Note: the PDK is modified. The flow below ran on IHP SG13G2 with a modified .lib file, in which the cells' delays, pin capacitances and power were randomly rescaled. The results are therefore not those of the original IHP SG13G2. The other PDK files (.lef, .gds, wire RC) are unchanged.

===== src/rtl/seq_det_sched.sv =====
// Round-robin scheduler sharing one run-of-ones detector across NCH serial channels.
// Per-channel run counters hold each channel's detector context; threshold writes force a clear pass.
module seq_det_sched #(
   parameter int NCH     = 4,
   parameter int CW      = 2,
   parameter int RW      = 3,
   parameter int RUN_LEN = 4
) (
   input  logic           clk,
   input  logic           rst,
   input  logic [NCH-1:0] req,
   input  logic [NCH-1:0] bit_in,
   input  logic [NCH-1:0] cfg_en,
   input  logic           cfg_we,
   input  logic [RW-1:0]  cfg_len,
   output logic [NCH-1:0] ack,
   output logic           hit,
   output logic [CW-1:0]  hit_ch,
   output logic           busy
);

   typedef enum logic [1:0] {
      IDLE  = 2'd0,
      GRANT = 2'd1,
      EVAL  = 2'd2,
      CLEAR = 2'd3
   } state_t;

   state_t        state;
   logic [CW-1:0] ptr;
   logic [CW-1:0] sel;
   logic [CW-1:0] clr_idx;
   logic [CW-1:0] pick;
   logic [CW-1:0] cand;
   logic          found;
   logic [RW-1:0] cnt [NCH];
   logic [RW-1:0] len;
   logic [RW-1:0] pend_len;
   logic [RW-1:0] sat_cnt;
   logic [RW:0]   inc;
   logic          reach;
   logic          pend;
   logic          bit_cap;

   // A zero threshold would never be reachable, so it is promoted to 1.
   function automatic logic [RW-1:0] fix_len(input logic [RW-1:0] v);
      return (v == {RW{1'b0}}) ? {{(RW-1){1'b0}}, 1'b1} : v;
   endfunction

   // First enabled requester at or after ptr, wrapping.
   always_comb begin
      found = 1'b0;
      pick  = ptr;
      cand  = ptr;
      for (int k = 0; k < NCH; k++) begin
         cand = ptr + CW'(k);
         if (!found && req[cand] && cfg_en[cand]) begin
            found = 1'b1;
            pick  = cand;
         end else begin
            pick = pick;
         end
      end
   end

   // Run increment evaluated one bit wider so the compare cannot wrap.
   always_comb begin
      inc     = {1'b0, cnt[sel]} + {{RW{1'b0}}, 1'b1};
      reach   = (inc >= {1'b0, len});
      sat_cnt = reach ? len : inc[RW-1:0];
   end

   // Scheduler state machine with registered outputs.
   always_ff @(posedge clk) begin
      if (rst) begin
         state    <= IDLE;
         ptr      <= {CW{1'b0}};
         sel      <= {CW{1'b0}};
         clr_idx  <= {CW{1'b0}};
         len      <= RW'(RUN_LEN);
         pend_len <= {RW{1'b0}};
         pend     <= 1'b0;
         bit_cap  <= 1'b0;
         ack      <= {NCH{1'b0}};
         hit      <= 1'b0;
         hit_ch   <= {CW{1'b0}};
         busy     <= 1'b0;
         for (int i = 0; i < NCH; i++) cnt[i] <= {RW{1'b0}};
      end else begin
         ack <= {NCH{1'b0}};
         hit <= 1'b0;
         case (state)
            IDLE: begin
               if (pend || cfg_we) begin
                  len     <= cfg_we ? fix_len(cfg_len) : fix_len(pend_len);
                  pend    <= 1'b0;
                  clr_idx <= {CW{1'b0}};
                  busy    <= 1'b1;
                  state   <= CLEAR;
               end else if (found) begin
                  sel   <= pick;
                  ack   <= {{(NCH-1){1'b0}}, 1'b1} << pick;
                  busy  <= 1'b1;
                  state <= GRANT;
               end else begin
                  state <= IDLE;
               end
            end
            GRANT: begin
               bit_cap <= bit_in[sel];
               state   <= EVAL;
            end
            EVAL: begin
               if (cfg_en[sel]) begin
                  if (bit_cap) begin
                     cnt[sel] <= sat_cnt;
                     if (reach) begin
                        hit    <= 1'b1;
                        hit_ch <= sel;
                     end
                  end else begin
                     cnt[sel] <= {RW{1'b0}};
                  end
               end
               ptr   <= sel + {{(CW-1){1'b0}}, 1'b1};
               busy  <= 1'b0;
               state <= IDLE;
            end
            CLEAR: begin
               cnt[clr_idx] <= {RW{1'b0}};
               clr_idx      <= clr_idx + {{(CW-1){1'b0}}, 1'b1};
               if (clr_idx == CW'(NCH - 1)) begin
                  busy  <= 1'b0;
                  state <= IDLE;
               end else begin
                  state <= CLEAR;
               end
            end
            default: begin
               busy  <= 1'b0;
               state <= IDLE;
            end
         endcase
         // Writes that arrive while busy are parked until the next IDLE; last one wins.
         if (cfg_we && state != IDLE) begin
            pend     <= 1'b1;
            pend_len <= cfg_len;
         end
         for (int i = 0; i < NCH; i++) begin
            if (!cfg_en[i]) cnt[i] <= {RW{1'b0}};
         end
      end
   end

endmodule


===== config.mk =====
export PLATFORM = ihp-sg13g2
export DESIGN_NAME = seq_det_sched
export DESIGN_NICKNAME = d
export VERILOG_FILES = /design/src/rtl/seq_det_sched.sv
export SDC_FILE = /design/constraint.sdc
export NUM_CORES = 1
export LEC_CHECK = 0
export BUFFER_PORTS_ARGS = -buffer_cell sg13g2_buf_2
export CAP_MARGIN = 20
export CORE_ASPECT_RATIO = 1.2
export CORE_MARGIN = 22
export CORE_UTILIZATION = 45
export DETAILED_ROUTE_END_ITERATION = 10
export GPL_TIMING_DRIVEN = 0
export LIB_FILES = /design/modified/sg13g2_stdcell_typ_1p20V_25C.lib
export SYNTH_ARGS = -nofsm -noshare
export SYNTH_HDL_FRONTEND = slang
export SYNTH_SLANG_ARGS = --single-unit
export TNS_END_PERCENT = 50

===== constraint.sdc =====
create_clock -name clk -period 2.15 [get_ports clk]
set_clock_uncertainty 0.1 [all_clocks]
set_input_delay 0.215 -clock clk [delete_from_list [all_inputs] [get_ports clk]]
set_output_delay 0.215 -clock clk [all_outputs]
set_load 0.05 [all_outputs]

===== ihp-sg13g2_excerpts/config.mk =====
# From ihp-sg13g2/config.mk (excerpt)
# The design's config.mk overrides what is set with ?=.
export DONT_USE_CELLS += \
sg13g2_lgcp_1 \
sg13g2_sighold \
sg13g2_slgcp_1 \
sg13g2_dfrbp_2
export IO_PLACER_V ?= Metal2
export IO_PLACER_H ?= Metal3
export CORE_MARGIN ?= 17.5
export PLACE_DENSITY ?= 0.65
export MIN_ROUTING_LAYER    ?= Metal2
export MAX_ROUTING_LAYER    ?= Metal5

===== ihp-sg13g2_excerpts/tech.lef =====
# From ihp-sg13g2/lef/sg13g2_tech.lef (excerpt)
LAYER Metal2
  TYPE ROUTING ;
  DIRECTION VERTICAL ;
  PITCH 0.48 ;
  WIDTH 0.20 ;
END Metal2
LAYER Metal3
  TYPE ROUTING ;
  DIRECTION HORIZONTAL ;
  PITCH 0.42 ;
  WIDTH 0.20 ;
END Metal3
LAYER Metal4
  TYPE ROUTING ;
  DIRECTION VERTICAL ;
  PITCH 0.48 ;
  WIDTH 0.20 ;
END Metal4
LAYER Metal5
  TYPE ROUTING ;
  DIRECTION HORIZONTAL ;
  PITCH 0.42 ;
  WIDTH 0.20 ;
END Metal5
# From ihp-sg13g2/lef/sg13g2_stdcell.lef (excerpt)
SITE CoreSite
  CLASS CORE ;
  SIZE 0.48 BY 3.78 ;
END CoreSite

===== ihp-sg13g2_excerpts/setRC.tcl =====
# From ihp-sg13g2/setRC.tcl (excerpt)
# kohm/um and pF/um, for estimates until the routed wires are extracted.
set_layer_rc -layer Metal2 -resistance 2.53519E-03 -capacitance 1.69121E-04
set_layer_rc -layer Metal3 -resistance 1.54329E-03 -capacitance 1.82832E-04
set_layer_rc -layer Metal4 -resistance 6.31424E-04 -capacitance 1.66454E-04
set_layer_rc -layer Metal5 -resistance 6.84051E-04 -capacitance 8.57431E-05
set_wire_rc -signal -resistance 2.07259E-03 -capacitance 1.73072E-04
set_wire_rc -clock -resistance 2.48603E-03 -capacitance 1.44812E-04

===== ihp-sg13g2_excerpts/modified/cells.lib =====
/* Modified .lib (not the original IHP SG13G2 values) */
/* Excerpt of the modified library that the flow read. Cells: for some kinds of gate, the type with
   the most total area after synthesis of run 1. It also covers part of the worst setup path after
   synthesis of run 1. Delay tables are given for some arcs of that path, cut to the rows and
   columns near its slews and loads. The other tables are samples, cut to their first index points.
   Everything else is left out. */
/* /design/modified/sg13g2_stdcell_typ_1p20V_25C.lib (modified) */
library (sg13g2_stdcell_typ_1p20V_25C) {
  delay_model : table_lookup;
  capacitive_load_unit (1,pf);
  leakage_power_unit : "1pW";
  time_unit : "1ns";
  voltage_unit : "1V";
  nom_voltage : 1.2;
  power_lut_template (POWER_7x7ds1) {
    variable_1 : input_transition_time;
    variable_2 : total_output_net_capacitance;
  }
  lu_table_template (TIMING_DELAY_7x7ds1) {
    variable_1 : input_net_transition;
    variable_2 : total_output_net_capacitance;
  }
  power_lut_template (passive_POWER_7x1ds1) {
    variable_1 : input_transition_time;
  }
  cell (sg13g2_a21oi_1) {
    area : 9.072;
    cell_leakage_power : 128.214;
    pin (Y) {
      direction : "output";
      function : "!((A1*A2)+B1)";
      timing () {
        related_pin : "A1";
        timing_sense : negative_unate;
        timing_type : combinational;
        cell_rise (TIMING_DELAY_7x7ds1) {
          index_1 ("0.0186, 0.0966, 0.174");
          index_2 ("0.001, 0.0234, 0.039");
          values ( \
            "0.0379973, 0.144749, 0.217676", \
            "0.0588447, 0.171041, 0.244311", \
            "0.0702566, 0.193146, 0.267349" \
          );
        }
      }
    }
    pin (A1) {
      direction : "input";
      capacitance : 0.00271253;
    }
    pin (A2) {
      direction : "input";
      capacitance : 0.00274454;
    }
    pin (B1) {
      direction : "input";
      capacitance : 0.00259046;
    }
  }
  cell (sg13g2_and2_1) {
    area : 9.072;
    cell_leakage_power : 140.362;
    pin (X) {
      direction : "output";
      function : "(A*B)";
      timing () {
        related_pin : "A";
        timing_sense : positive_unate;
        timing_type : combinational;
        cell_rise (TIMING_DELAY_7x7ds1) {
          index_1 ("0.0186, 0.0966");
          index_2 ("0.001, 0.0234, 0.039");
          values ( \
            "0.0550269, 0.112118, 0.148392", \
            "0.0817444, 0.139643, 0.175854" \
          );
        }
      }
    }
    pin (A) {
      direction : "input";
      capacitance : 0.0030765;
    }
    pin (B) {
      direction : "input";
      capacitance : 0.00306871;
    }
  }
  cell (sg13g2_buf_8) {
    area : 23.5872;
    cell_leakage_power : 761.959;
    pin (X) {
      direction : "output";
      function : "A";
      timing () {
        related_pin : "A";
        timing_sense : positive_unate;
        timing_type : combinational;
        cell_rise (TIMING_DELAY_7x7ds1) {
          index_1 ("0.0186, 0.0966, 0.174");
          index_2 ("0.001, 0.1872, 0.312");
          values ( \
            "0.0486072, 0.111979, 0.150143", \
            "0.0815003, 0.145895, 0.183929", \
            "0.1029, 0.169003, 0.206956" \
          );
        }
      }
    }
    pin (A) {
      direction : "input";
      capacitance : 0.00719526;
    }
  }
  cell (sg13g2_dfrbpq_1) {
    area : 48.9888;
    cell_leakage_power : 444.149;
    pin (Q) {
      direction : "output";
      function : "IQ";
      timing () {
        related_pin : "CLK";
        timing_sense : non_unate;
        timing_type : rising_edge;
        cell_rise (TIMING_DELAY_7x7ds1) {
          index_1 ("0.0186, 0.0966, 0.174");
          index_2 ("0.001, 0.0234");
          values ( \
            "0.215711, 0.305747", \
            "0.267559, 0.358389", \
            "0.302982, 0.393645" \
          );
        }
      }
    }
    pin (CLK) {
      direction : "input";
      capacitance : 0.00227114;
      internal_power () {
        rise_power (passive_POWER_7x1ds1) {
          index_1 ("0.0186, 0.0966");
          values ( \
            "0.013919, 0.0134322" \
          );
        }
      }
    }
    pin (D) {
      direction : "input";
      capacitance : 0.00116409;
    }
    pin (RESET_B) {
      direction : "input";
      capacitance : 0.00417106;
    }
    ff (IQ,IQN) {
      clear : "RESET_B'";
      clocked_on : "CLK";
      next_state : "D";
    }
  }
  cell (sg13g2_inv_1) {
    area : 5.4432;
    cell_leakage_power : 57.9629;
    pin (Y) {
      direction : "output";
      function : "!(A)";
      timing () {
        related_pin : "A";
        timing_sense : negative_unate;
        timing_type : combinational;
        cell_rise (TIMING_DELAY_7x7ds1) {
          index_1 ("0.0186, 0.0966");
          index_2 ("0.001, 0.0234, 0.039");
          values ( \
            "0.0238551, 0.0984804, 0.148639", \
            "0.0462067, 0.14776, 0.199917" \
          );
        }
      }
    }
    pin (A) {
      direction : "input";
      capacitance : 0.00255203;
    }
  }
  cell (sg13g2_mux2_1) {
    area : 18.144;
    cell_leakage_power : 253.729;
    pin (X) {
      direction : "output";
      function : "(!S*A0)+(S*A1)";
      timing () {
        related_pin : "A1";
        timing_sense : positive_unate;
        timing_type : combinational;
        cell_fall (TIMING_DELAY_7x7ds1) {
          index_1 ("0.0186, 0.0966");
          index_2 ("0.001, 0.0234, 0.039");
          values ( \
            "0.0969935, 0.171768, 0.209285", \
            "0.128675, 0.204437, 0.242149" \
          );
        }
      }
      internal_power () {
        related_pin : "S";
        rise_power (POWER_7x7ds1) {
          index_1 ("0.0186, 0.0966");
          index_2 ("0.001, 0.0234, 0.039");
          values ( \
            "0.00934907, 0.00974109, 0.00976942", \
            "0.00925499, 0.00962713, 0.00968728" \
          );
        }
      }
    }
    pin (A0) {
      direction : "input";
      capacitance : 0.00294738;
    }
    pin (A1) {
      direction : "input";
      capacitance : 0.00305769;
    }
    pin (S) {
      direction : "input";
      capacitance : 0.00535333;
    }
  }
  cell (sg13g2_nand2_1) {
    area : 7.2576;
    cell_leakage_power : 97.4947;
    pin (Y) {
      direction : "output";
      function : "!(A*B)";
    }
    pin (A) {
      direction : "input";
      capacitance : 0.00288593;
    }
    pin (B) {
      direction : "input";
      capacitance : 0.00297812;
    }
  }
  cell (sg13g2_nand3b_1) {
    area : 12.7008;
    pin (Y) {
      direction : "output";
      function : "!(!A_N*B*C)";
      timing () {
        related_pin : "A_N";
        timing_sense : positive_unate;
        timing_type : combinational;
        cell_fall (TIMING_DELAY_7x7ds1) {
          index_1 ("0.0186, 0.0966, 0.174");
          index_2 ("0.001, 0.0234, 0.039");
          values ( \
            "0.0761481, 0.214057, 0.307378", \
            "0.107709, 0.245637, 0.339225", \
            "0.127132, 0.265134, 0.35891" \
          );
        }
      }
    }
    pin (A_N) {
      direction : "input";
      capacitance : 0.00222256;
    }
    pin (B) {
      direction : "input";
      capacitance : 0.00297309;
    }
    pin (C) {
      direction : "input";
      capacitance : 0.00298984;
    }
  }
  cell (sg13g2_nor2_1) {
    area : 7.2576;
    cell_leakage_power : 97.8497;
    pin (Y) {
      direction : "output";
      function : "!(A+B)";
      timing () {
        related_pin : "A";
        timing_sense : negative_unate;
        timing_type : combinational;
        cell_rise (TIMING_DELAY_7x7ds1) {
          index_1 ("0.0186, 0.0966, 0.174");
          index_2 ("0.001, 0.0234, 0.039");
          values ( \
            "0.0465622, 0.191938, 0.291593", \
            "0.0728278, 0.226484, 0.326474", \
            "0.0870995, 0.256628, 0.357893" \
          );
        }
      }
    }
    pin (A) {
      direction : "input";
      capacitance : 0.00343597;
    }
    pin (B) {
      direction : "input";
      capacitance : 0.00329854;
    }
  }
  cell (sg13g2_o21ai_1) {
    area : 9.072;
    cell_leakage_power : 115.242;
    pin (Y) {
      direction : "output";
      function : "!((A1+A2)*B1)";
      timing () {
        related_pin : "A1";
        timing_sense : negative_unate;
        timing_type : combinational;
        cell_rise (TIMING_DELAY_7x7ds1) {
          index_1 ("0.0186, 0.0966, 0.174");
          index_2 ("0.001, 0.0234");
          values ( \
            "0.0675099, 0.225863", \
            "0.0963018, 0.258592", \
            "0.115023, 0.286603" \
          );
        }
      }
      internal_power () {
        related_pin : "B1";
        rise_power (POWER_7x7ds1) {
          index_1 ("0.0186, 0.0966");
          index_2 ("0.001, 0.0234, 0.039");
          values ( \
            "0.00314157, 0.00409425, 0.00408011", \
            "0.00285707, 0.00365642, 0.00372871" \
          );
        }
      }
    }
    pin (A1) {
      direction : "input";
      capacitance : 0.00306811;
    }
    pin (A2) {
      direction : "input";
      capacitance : 0.00303995;
    }
    pin (B1) {
      direction : "input";
      capacitance : 0.00292076;
    }
  }
  cell (sg13g2_or2_1) {
    area : 9.072;
    cell_leakage_power : 126.385;
    pin (X) {
      direction : "output";
      function : "(A+B)";
      timing () {
        related_pin : "A";
        timing_sense : positive_unate;
        timing_type : combinational;
        cell_rise (TIMING_DELAY_7x7ds1) {
          index_1 ("0.0186, 0.0966");
          index_2 ("0.001, 0.0234");
          values ( \
            "0.0445297, 0.0966494", \
            "0.073889, 0.126422" \
          );
        }
      }
    }
    pin (A) {
      direction : "input";
      capacitance : 0.0025675;
    }
    pin (B) {
      direction : "input";
      capacitance : 0.002389;
    }
  }
  cell (sg13g2_tiehi) {
    area : 7.2576;
    cell_leakage_power : 54.5821;
    pin (L_HI) {
      direction : "output";
      function : "1";
    }
  }
  cell (sg13g2_xnor2_1) {
    area : 14.5152;
    cell_leakage_power : 175.29;
    pin (Y) {
      direction : "output";
      function : "!(A^B)";
      timing () {
        related_pin : "A";
        timing_sense : non_unate;
        timing_type : combinational;
        cell_rise (TIMING_DELAY_7x7ds1) {
          index_1 ("0.0186, 0.0966");
          index_2 ("0.001, 0.0234");
          values ( \
            "0.0609236, 0.208785", \
            "0.0917703, 0.244813" \
          );
        }
      }
    }
    pin (A) {
      direction : "input";
      capacitance : 0.0047223;
    }
    pin (B) {
      direction : "input";
      capacitance : 0.00427418;
    }
  }
}

The following results are with the modified .lib, not the original.
# --- Use of the excerpt's cells after synthesis of run 1 ---
synth_cells_by_type:
  columns: ["cell_type", "count", "total_area_um2"]
  rows:
  - ["dfrbpq_1", 38, 1861.6]
  - ["mux2_1", 20, 362.9]
  - ["o21ai_1", 23, 208.7]
  - ["nand2_1", 24, 174.2]
  - ["nor2_1", 21, 152.4]
  - ["nand3b_1", 11, 139.7]
  - ["a21oi_1", 14, 127.0]
  - ["and2_1", 13, 117.9]
  - ["buf_8", 5, 117.9]
  - ["inv_1", 9, 49.0]
  - ["xnor2_1", 3, 43.5]
  - ["or2_1", 2, 18.1]
  - ["tiehi", 1, 7.3]
  - ["other types (19)", 63, 778.1]
  - ["total", 247, 4158.3]

# --- Cell delays on the worst setup path before layout of run 1 ---
# OpenSTA, ideal clock, no wires.
synth_launch:
  path_kind: "register to register"
  launch_clk_at_ns: 0.0000
synth_path_arcs:
  columns: ["cell_type", "arc", "edge_in_out", "input_slew_ns", "load_cap_pF", "arc_delay_ns", "out_arrival_ns"]
  rows:
  - ["dfrbpq_1", "CLK to Q", "rise to rise", 0.0000, 0.0073, 0.2287, 0.2287]
  - ["buf_8", "A to X", "rise to rise", 0.0571, 0.0378, 0.0775, 0.3062]
  - ["mux2_1", "S to X", "rise to fall", 0.0294, 0.0058, 0.1574, 0.4636]
  - ["mux2_1", "A1 to X", "fall to fall", 0.0436, 0.0093, 0.1351, 0.5987]
  - ["nand3b_1", "A_N to Y", "fall to fall", 0.0534, 0.0057, 0.1191, 0.7178]
  - ["nand2_1", "A to Y", "fall to rise", 0.0801, 0.0108, 0.0748, 0.7926]
  - ["mux2_2", "S to X", "rise to fall", 0.0638, 0.0119, 0.1981, 0.9907]
  - ["o21ai_1", "A1 to Y", "fall to rise", 0.0502, 0.0012, 0.0803, 1.0710]
synth_path_end:
  arrival_time_ns: 1.0710
  t_required_ns: 1.8744
  slack_ns: 0.8034

The following results are with the modified .lib, not the original.
==> results of run 1 <==
==> critical path, stage by stage, from the launching register on <==
cell,delay [ns]
sg13g2_dfrbpq_1,0.25
sg13g2_buf_8,0.07
sg13g2_buf_1,0.13
sg13g2_mux4_1,0.23
sg13g2_nor2b_2,0.15
sg13g2_nand2_1,0.10
sg13g2_a22oi_1,0.15
sg13g2_nand2_1,0.10
sg13g2_o21ai_1,0.12
==> cells in the mapped netlist, drive strengths merged <==
master	number	area [um^2]
inv	10	56.2
xnor2	3	43.5
or2	2	18.1
a21oi	14	127
nand4	2	21.8
tiehi	1	7.26
and4	2	29.0
o21ai	23	209
nand2b	10	90.7
buf	11	203
nand2	25	185
a221oi	2	29.0
nand3b	11	140
a21o	2	25.4
and2	13	118
mux4	3	114
and3	3	38.1
dfrbpq	38	1860
mux2	22	403
nand3	5	45.4
a22oi	7	75.9
nor2	21	152
nor2b	12	120
nor3	5	45.4
==> through the flow <==
stage               setup slack (ns)  total power, mW  hold slack, ns  utilization  cells
finish                         0.558             1.86           0.140        0.540    323
global route                   0.436             1.93           0.134        0.540    323
CTS                            0.556             1.87           0.134        0.540    323
detailed placement             0.589             1.54           0.259        0.524    312
global placement               0.662             1.53           0.255        0.520    307
floorplan                      0.803             1.48           0.251            -    284
==> sequential cells by signal, indices dropped and copies added (netlist names), 2 cells and up, named ones only <==
| signal | cells |
|---|---|
| ack | 4 |
| clr_idx | 2 |
| cnt | 12 |
| hit_ch | 2 |
| len | 3 |
| pend_len | 3 |
| ptr | 2 |
| sel | 2 |
| state | 2 |
==> cell families (layout without fill, tap and decap cells) <==
family / Yosys count / after routing / share of synthesized area
and+or+nand+nor: 111 / 111 / 0.241
DFF: 38 / 38 / 0.448
AOI/OAI and AO/OA: 48 / 48 / 0.112
buffers and inverters: 21 / 60 / 0.0624
muxes: 25 / 25 / 0.124
xor gates and xnor gates: 3 / 3 / 0.0105
other: 1 / 38 / 0.00175
==> layout make-up <==
class,count,area (um^2),share of cell area
Sequential cell,38,1860,0.387
Clock buffer,9,131,0.0271
Inverter,10,56.2,0.0117
Timing Repair Buffer,28,245,0.0509
Tie cell,38,276,0.0573
Clock inverter,2,10.9,0.00226
Multi-Input combinational cell,187,2030,0.422
Buffer,11,203,0.0422
==> final timing paths <==
kind	start	end	slack, ns	cells after the start
setup / recovery	clr_idx[1]	cnt[3][1]	0.56	8
hold / removal	rst	pend	0.14	2
setup reg to reg	clr_idx[1]	cnt[3][1]	0.56	8
hold reg to reg	busy	busy	0.27	2
==> report_power, final <==
group          switching (mW)  internal [mW]
clock network           0.144          0.187
logic                   0.116          0.131
registers              0.0168           1.26
total                   0.277           1.58
==> layer usage <==
| metal | track usage | up-vias |
|---|---|---|
| Metal1 | - | 1002 |
| Metal2 | 0.146 | 822 |
| Metal3 | 0.0795 | 19 |
| Metal4 | 0 | 0 |
| Metal5 | 0 | - |
==> flow_summary.ini, run 1 <==
[global_routing]
grt_max_degree = 9
grt_antenna_before_repair = 0
grt.total_usage = 0.0542
grt_pass1_wl_um = 11900
gr-total-overflow = 0
vias_in_the_first_global_route = 1919

[floorplanning]
die_area_um2 = 19700
placementRows = 27
chipHeight_um = 149
fp.dieW_um = 132
coreArea_um2 = 8920
initial_utilization = 0.466
top_level_ports = 26
number_of_well_taps = 0

[cts]
postcts_setup_bufs = 0
cts_max_level = 3
cts_tree = done
cts_hold_buf = 0
insertion_delay_ns = 0.19
postCtsResizedCells = 0
cts.path.max_buffers = 2
clkTransAtPathRegs_ns = 0.04
tritoncts_num_sinks = 38
cts-root-buf = sg13g2_buf_4
tritoncts.num_buffers = 9

[route]
detail_route.wirelength_um = 7200
initialDrtViolationCount = 63
wl_per_cell_um = 22.3
antenna_left = 0
wl_metal3_um = 2950
post-route-drc-count = 0
via_per_inst = 5.71
maxUsedRoutingLayer = Metal4
drtPass1Iterations = 4
dr_total_vias = 1843
metal4WireLength_um = 74
metal2_wire_length_um = 4180

[cells_and_area]
final_cell_area_um2 = 4810
fillCellCount = 521
syn2layout_area_growth_pct = 15.8
layout_common_cells = sg13g2_dfrbpq_1, sg13g2_tiehi, sg13g2_buf_2
post_route_cells_drive_above_1_share = 0.149
antenna_cells_inserted = 0
fin_nets = 341

[min_path]
hold_path_class = input pin to flip-flop

[timing]
rsz0062_at_grt = false
finish_stage_setup_viols = 0
worst_pin_slew_ns = 0.244
fin_setup_tns_ns = 0
pins_over_their_fanout_limit = 0
fmaxAchievable_ghz = 0.628
layout_worst_path_cycle_share = 0.741
maxSlewViolCount = 0
finalHoldViolations = 0
slew-limit-headroom = 0.903
finalWorstPathRequiredPeriod_ns = 1.59

[synthesis]
syn_area_per_cell_um2 = 16.8
synth_sequential_area_ratio = 0.448
synthesis.instances = 247
ys_ff_latch = 38
syn-cell-area_um2 = 4160
warnings_synthesis = 1
number_of_different_library_cells_in_the_post_synthesis_netlist = 32

[place]
place_congestion = 0.521
detailed_place.area_um2 = 4670
port_buffers = 23
place.detailed.hpwl_um = 5690

[run]
drv.max_cap_violation_count = 0

[status]
status = finished clean

[critical_path]
worstSetupEndpointType = flip-flop
crit_type = flip-flop to flip-flop
crit_fanout = 8
timing.critical_path.from_type = flip-flop
timing.critical_path.arrival_ns = 1.48
worst_ep_required_time_ns = 2.04

[pwr]
leakage_nw = 265
peakVddDrop_v = 0.00321
power.density_nw_per_um2 = 386
(Power assumes the default switching activity.)
==> inputs of run 2 (changes only) <==
- ABC_AREA: unset -> 1
- clock period: 2.15 -> 1.54 ns (I/O delays scaled with it)
The following results are with the modified .lib, not the original.
==> flow_summary.ini, run 2 <==
[pwr]
leakage_nw = 247
totalPowerFinal_mw = 3.57
power.density_nw_per_um2 = 712
peakVddDrop_v = 0.00713

[critical_path]
critical-path-top-delay-family = simple AND/OR/NAND/NOR gates
worst_ep_required_time_ns = 1.47
worst_path_largest_cell_delay_ns = 0.29
critical_path.cell_chain = nand2_2 -> nor2_2 -> nand3_1 -> nand2_2 -> nand2_1 -> nand2_1 -> nand2_2 -> nor2_2 -> nor2_2 -> nand2_1 -> nand2_1
critPathBufInv = 0
timing.critical_path.from_type = flip-flop
crit_type = flip-flop to flip-flop
worstSetupEndpointType = flip-flop
crit_fanout = 4
crit_top_cell = sg13g2_nand2_1
critical_path.slowest_cell = sg13g2_dfrbpq_2
timing.critical_path.arrival_ns = 1.40

[cells_and_area]
fin_nets = 408
layout_common_cells = sg13g2_nand2_1, sg13g2_a21oi_1, sg13g2_tiehi
layout_top_registers = cnt: 12 flops, ack: 4 flops
antenna_cells_inserted = 0
fillCellCount = 539
area_used_by_sequential_logic_in_the_layout_um2 = 1880
mostFrequentLayoutCell = sg13g2_nand2_1
largest_reg_flops = 12
post_route_cells_drive_above_1_share = 0.231
syn2layout_area_growth_pct = 22.4
multiInputGateArea_um2 = 2020
max_flop_register = cnt

[synthesis]
synth_top_flop_cell = sg13g2_dfrbpq_1
ys_ff_latch = 38
yosysMostFrequentCell = sg13g2_nand2_1
synth_sequential_area_ratio = 0.455
syn-cell-area_um2 = 4100
number_of_different_library_cells_in_the_post_synthesis_netlist = 26
post-synth-top-area-fraction = 0.455
warnings_synthesis = 1
synth_top_cells_by_count = sg13g2_nand2_1, sg13g2_a21oi_1, sg13g2_dfrbpq_1, sg13g2_inv_1, sg13g2_nand3_1
synthesis.instances = 300
syn_area_per_cell_um2 = 13.7
synth.largest_area_cell = sg13g2_dfrbpq_1
synth_top_cells_by_area = sg13g2_dfrbpq_1, sg13g2_nand2_1, sg13g2_a21oi_1, sg13g2_nand3_1, sg13g2_inv_1

[floorplanning]
die_area_um2 = 19500
initial_utilization = 0.462
coreArea_um2 = 8870
fp.dieW_um = 131
chipHeight_um = 149
number_of_well_taps = 0
placementRows = 27
top_level_ports = 26

[timing]
slew-limit-headroom = 0.902
timing.final.ws_setup_ns = 0.0686
worst_pin_slew_ns = 0.246
pins_over_their_fanout_limit = 0
fmaxAchievable_ghz = 0.680
finalWorstPathRequiredPeriod_ns = 1.47
layout_worst_path_cycle_share = 0.955
finish_stage_setup_viols = 0
rsz0062_at_grt = true
maxSlewViolCount = 0
finalHoldViolations = 0

[cts]
insertion_delay_ns = 0.19
cts_max_level = 3
cts-root-buf = sg13g2_buf_4
tritoncts_num_sinks = 38
clkTransAtPathRegs_ns = 0.03
cts.path.max_buffers = 2
cts_tree = done
tritoncts.num_buffers = 9

[place]
port_buffers = 25
place.detailed.hpwl_um = 5910
place_ws_ns = -0.0433
place_congestion = 0.479

[global_routing]
gr-total-overflow = 0
grt_max_degree = 9
grt_pass1_wl_um = 11800
grt.total_usage = 0.0548
vias_in_the_first_global_route = 2019
grt_antenna_before_repair = 0

[route]
via_per_inst = 5.29
post-route-drc-count = 0
antenna_left = 0
initialDrtViolationCount = 98
detail_route.wirelength_um = 7480
dr_total_vias = 2064
drtPass1Iterations = 4
wl_per_cell_um = 19.2

[run]
drv.max_cap_violation_count = 0

[min_path]
hold_path_class = input pin to flip-flop

[status]
status = finished clean
## run 2: logic make-up after synthesis
group,synth area share
XOR/XNOR,0.0106
AND/OR/NAND/NOR,0.285
other,0.00177
AO/OA/AOI/OAI,0.171
flip-flops,0.455
buffers and inverters,0.0687
multiplexers,0.00886
## run 2: final cells by class
class / count / share of cell area
multi-input combinational: 222 / 0.404
timing repair buffer: 42 / 0.0778
clock buffer: 9 / 0.0261
sequential: 38 / 0.374
tie: 38 / 0.0550
clock inverter: 2 / 0.00217
buffer: 4 / 0.0166
inverter: 35 / 0.0445
## run 2: worst paths after layout
kind                                 start           to  slack [ns]  cells past startpoint
worst max-delay path              state[0]    cnt[1][1]        0.07                     11
worst min-delay path            cfg_len[0]  pend_len[0]        0.04                      3
worst max register to register    state[0]    cnt[1][1]        0.07                     11
worst min register to register        busy         busy        0.27                      2
## run 2: metal layers
metal   part of all wire  vias up  global-route usage  wire length [um]
Metal1                 -     1147                   -                 -
Metal2              0.60      891               0.151              4510
Metal3              0.38       26              0.0786              2850
Metal4             0.017        0                   0               126
Metal5                 0        -                   0                 0
## run 2: through the flow
step | cell area (um^2) | utilization | cells | setup TNS [ns] | hold slack (ns)
finish | 5010 | 0.565 | 390 | 0 | 0.0434
global route | 5010 | 0.565 | 390 | -0.0829 | 0.0408
CTS | 4760 | 0.537 | 376 | 0 | 0.0317
detailed placement | 4610 | 0.520 | 365 | -0.256 | 0.237
global placement | 4590 | 0.518 | 362 | -0.0115 | 0.235
floorplan | 4360 | - | 337 | 0 | 0.160
## run 2: timing repair
item	in CTS	in global routing
setup endpoints to repair	12	23
pin swaps	0	14
setup buffers	0	14
hold buffers	0	0
endpoints found under the hold margin	0	0
resized for setup	3	33
## run 2: report_power, final
group	total (mW)	internal [mW]	switching, mW
registers	2.00	1.94	0.0623
clock network	0.474	0.262	0.212
logic	1.09	0.466	0.628
total	3.57	2.67	0.902
## run 2: worst register-to-register path, stage by stage, from the launching register on
cell and delay (ns):
sg13g2_dfrbpq_2 0.29, sg13g2_nand2_2 0.09, sg13g2_nor2_2 0.08, sg13g2_nand3_1 0.16
sg13g2_nand2_2 0.08, sg13g2_nand2_1 0.05, sg13g2_nand2_1 0.07, sg13g2_nand2_2 0.09
sg13g2_nor2_2 0.13, sg13g2_nor2_2 0.09, sg13g2_nand2_1 0.05, sg13g2_nand2_1 0.04
==> inputs of run 3 (changes only) <==
- RECOVER_POWER: unset -> 25
The following results are with the modified .lib, not the original.
==> flow_summary.ini, run 3 (synthesized netlist as in run 2, its figures left out) <==
[cts]
cts_tree = done
tritoncts.num_buffers = 9
insertion_delay_ns = 0.19
tritoncts_num_sinks = 38
cts_max_level = 3
clkTransAtPathRegs_ns = 0.03
cts-root-buf = sg13g2_buf_4
cts.path.max_buffers = 2

[floorplanning]
fp.dieW_um = 131
initial_utilization = 0.462
die_area_um2 = 19500
number_of_well_taps = 0
chipHeight_um = 149
placementRows = 27
top_level_ports = 26
coreArea_um2 = 8870

[critical_path]
worstSetupEndpointType = flip-flop
timing.critical_path.from_type = flip-flop
critical_path.cell_chain = nand2_2 -> nor2_2 -> nand3_1 -> nand2_2 -> nand2_1 -> nand2_1 -> nand2_2 -> nor2_2 -> nor2_2 -> nand2_1 -> nand2_1
crit_fanout = 4
critical-path-top-delay-family = simple AND/OR/NAND/NOR gates
worst_ep_required_time_ns = 1.47
worst_path_largest_cell_delay_ns = 0.29
crit_type = flip-flop to flip-flop
reg2reg_from = state[0]
reg2reg_to = cnt[1][1]
timing.reg2reg.setup_slack_ns = 0.07
critPathBufInv = 0
timing.critical_path.arrival_ns = 1.40
worst_case_reg_to_reg_path_depth = 11
critical_path.slowest_cell = sg13g2_dfrbpq_2
crit_top_cell = sg13g2_nand2_1

[place]
port_buffers = 25
place.detailed.hpwl_um = 5910
place_congestion = 0.479

[run]
drv.max_cap_violation_count = 0

[timing]
fmaxAchievable_ghz = 0.680
holdWs_ns = 0.0434
slew-limit-headroom = 0.902
layout_worst_path_cycle_share = 0.955
maxSlewViolCount = 0
finalHoldViolations = 0
worst_pin_slew_ns = 0.247
pins_over_their_fanout_limit = 0
rsz0062_at_grt = true
finalWorstPathRequiredPeriod_ns = 1.47
fin_setup_tns_ns = 0
finish_stage_setup_viols = 0

[pwr]
peakVddDrop_v = 0.00713
leakage_nw = 247
totalPowerFinal_mw = 3.56
power.density_nw_per_um2 = 712

[status]
status = finished clean

[cells_and_area]
post_route_cells_drive_above_1_share = 0.210
largest_reg_flops = 12
layout_top_registers = cnt: 12 flops, ack: 4 flops
syn2layout_area_growth_pct = 22.1
fin_util = 0.564
max_flop_register = cnt
layout_common_cells = sg13g2_nand2_1, sg13g2_a21oi_1, sg13g2_tiehi
mostFrequentLayoutCell = sg13g2_nand2_1
fin_nets = 408
antenna_cells_inserted = 0

[global_routing]
vias_in_the_first_global_route = 2019
grt.total_usage = 0.0548
grt_antenna_before_repair = 0
gr-total-overflow = 0
grt_pass1_wl_um = 11800
grt_max_degree = 9

[route]
dr_total_vias = 2065
initialDrtViolationCount = 99
drtPass1Iterations = 4
antenna_left = 0
via_per_inst = 5.29
wl_per_cell_um = 19.1
post-route-drc-count = 0
detail_route.wirelength_um = 7440

[min_path]
hold_path_class = input pin to flip-flop
end_of_the_worst_hold_path = pend_len[0]
holdPathStages = 3
worst_hold_startpoint = cfg_len[0]
[run 3: changes by cell type in the layout (fill, tap and decap cells not counted)]
cell | previous run | this run
sg13g2_buf_2 | 26 | 18
sg13g2_buf_1 | 17 | 25
[run 3: metal layers]
metal / part of all wire / GRT usage / up-vias / wire (um)
Metal4: 0.018 / 0 / 0 / 136
Metal3: 0.38 / 0.0786 / 28 / 2850
Metal5: 0 / 0 / - / 0
Metal2: 0.60 / 0.151 / 890 / 4460
Metal1: - / - / 1147 / -
[run 3: what timing repair did]
| action | CTS | global route |
|---|---|---|
| gates resized for setup | 3 | 33 |
| cloned | 0 | 0 |
| setup buffers | 0 | 14 |
| pin swaps | 0 | 14 |
| endpoints found under the setup margin | 12 | 23 |
| hold buffers | 0 | 0 |
[run 3: through the flow]
stage               instances  instance area [um^2]  worst slack [ns]
floorplan                 337                  4360             0.200
global placement          362                  4590          -0.00876
detailed placement        365                  4610           -0.0433
CTS                       376                  4760           0.00335
global route              390                  5000           -0.0211
finish                    390                  5000            0.0696
[run 3: worst max path at each step]
stage | from | to | slack (ns) | cells after the start
floorplan | ptr[0] | ack[0] | 0.20 | 11
global placement | sel[1] | cnt[1][1] | -0.009 | 11
finish | state[0] | cnt[1][1] | 0.07 | 11
global route | flip-flop | cnt[1][0] | -0.02 | 11
CTS | sel[0] | cnt[0][0] | 0.003 | 13
detailed placement | sel[0] | cnt[0][0] | -0.04 | 13
[run 3: worst register-to-register path: cells and delay by family, from the launching register on]
| family | cells | stage delay (ns) |
|---|---|---|
| AND/OR/NAND/NOR | 11 | 0.93 |
| flip-flops | 1 | 0.29 |
[run 3: area by class of cell]
| class | count | area (um^2) |
|---|---|---|
| plain buffers | 4 | 83.5 |
| clock buffers | 9 | 131 |
| clock inverters | 2 | 10.9 |
| fillers | 544 | 3870 |
| inverters | 35 | 223 |
| multi-input cells | 222 | 2020 |
| flip-flops and latches | 38 | 1880 |
| tie cells | 38 | 276 |
| repair buffers | 42 | 376 |
[run 3: power breakdown]
group / total [mW] / switching, mW / internal [mW]
clock network: 0.473 / 0.211 / 0.262
logic: 1.09 / 0.627 / 0.460
registers: 2.00 / 0.0618 / 1.94
total: 3.56 / 0.899 / 2.66
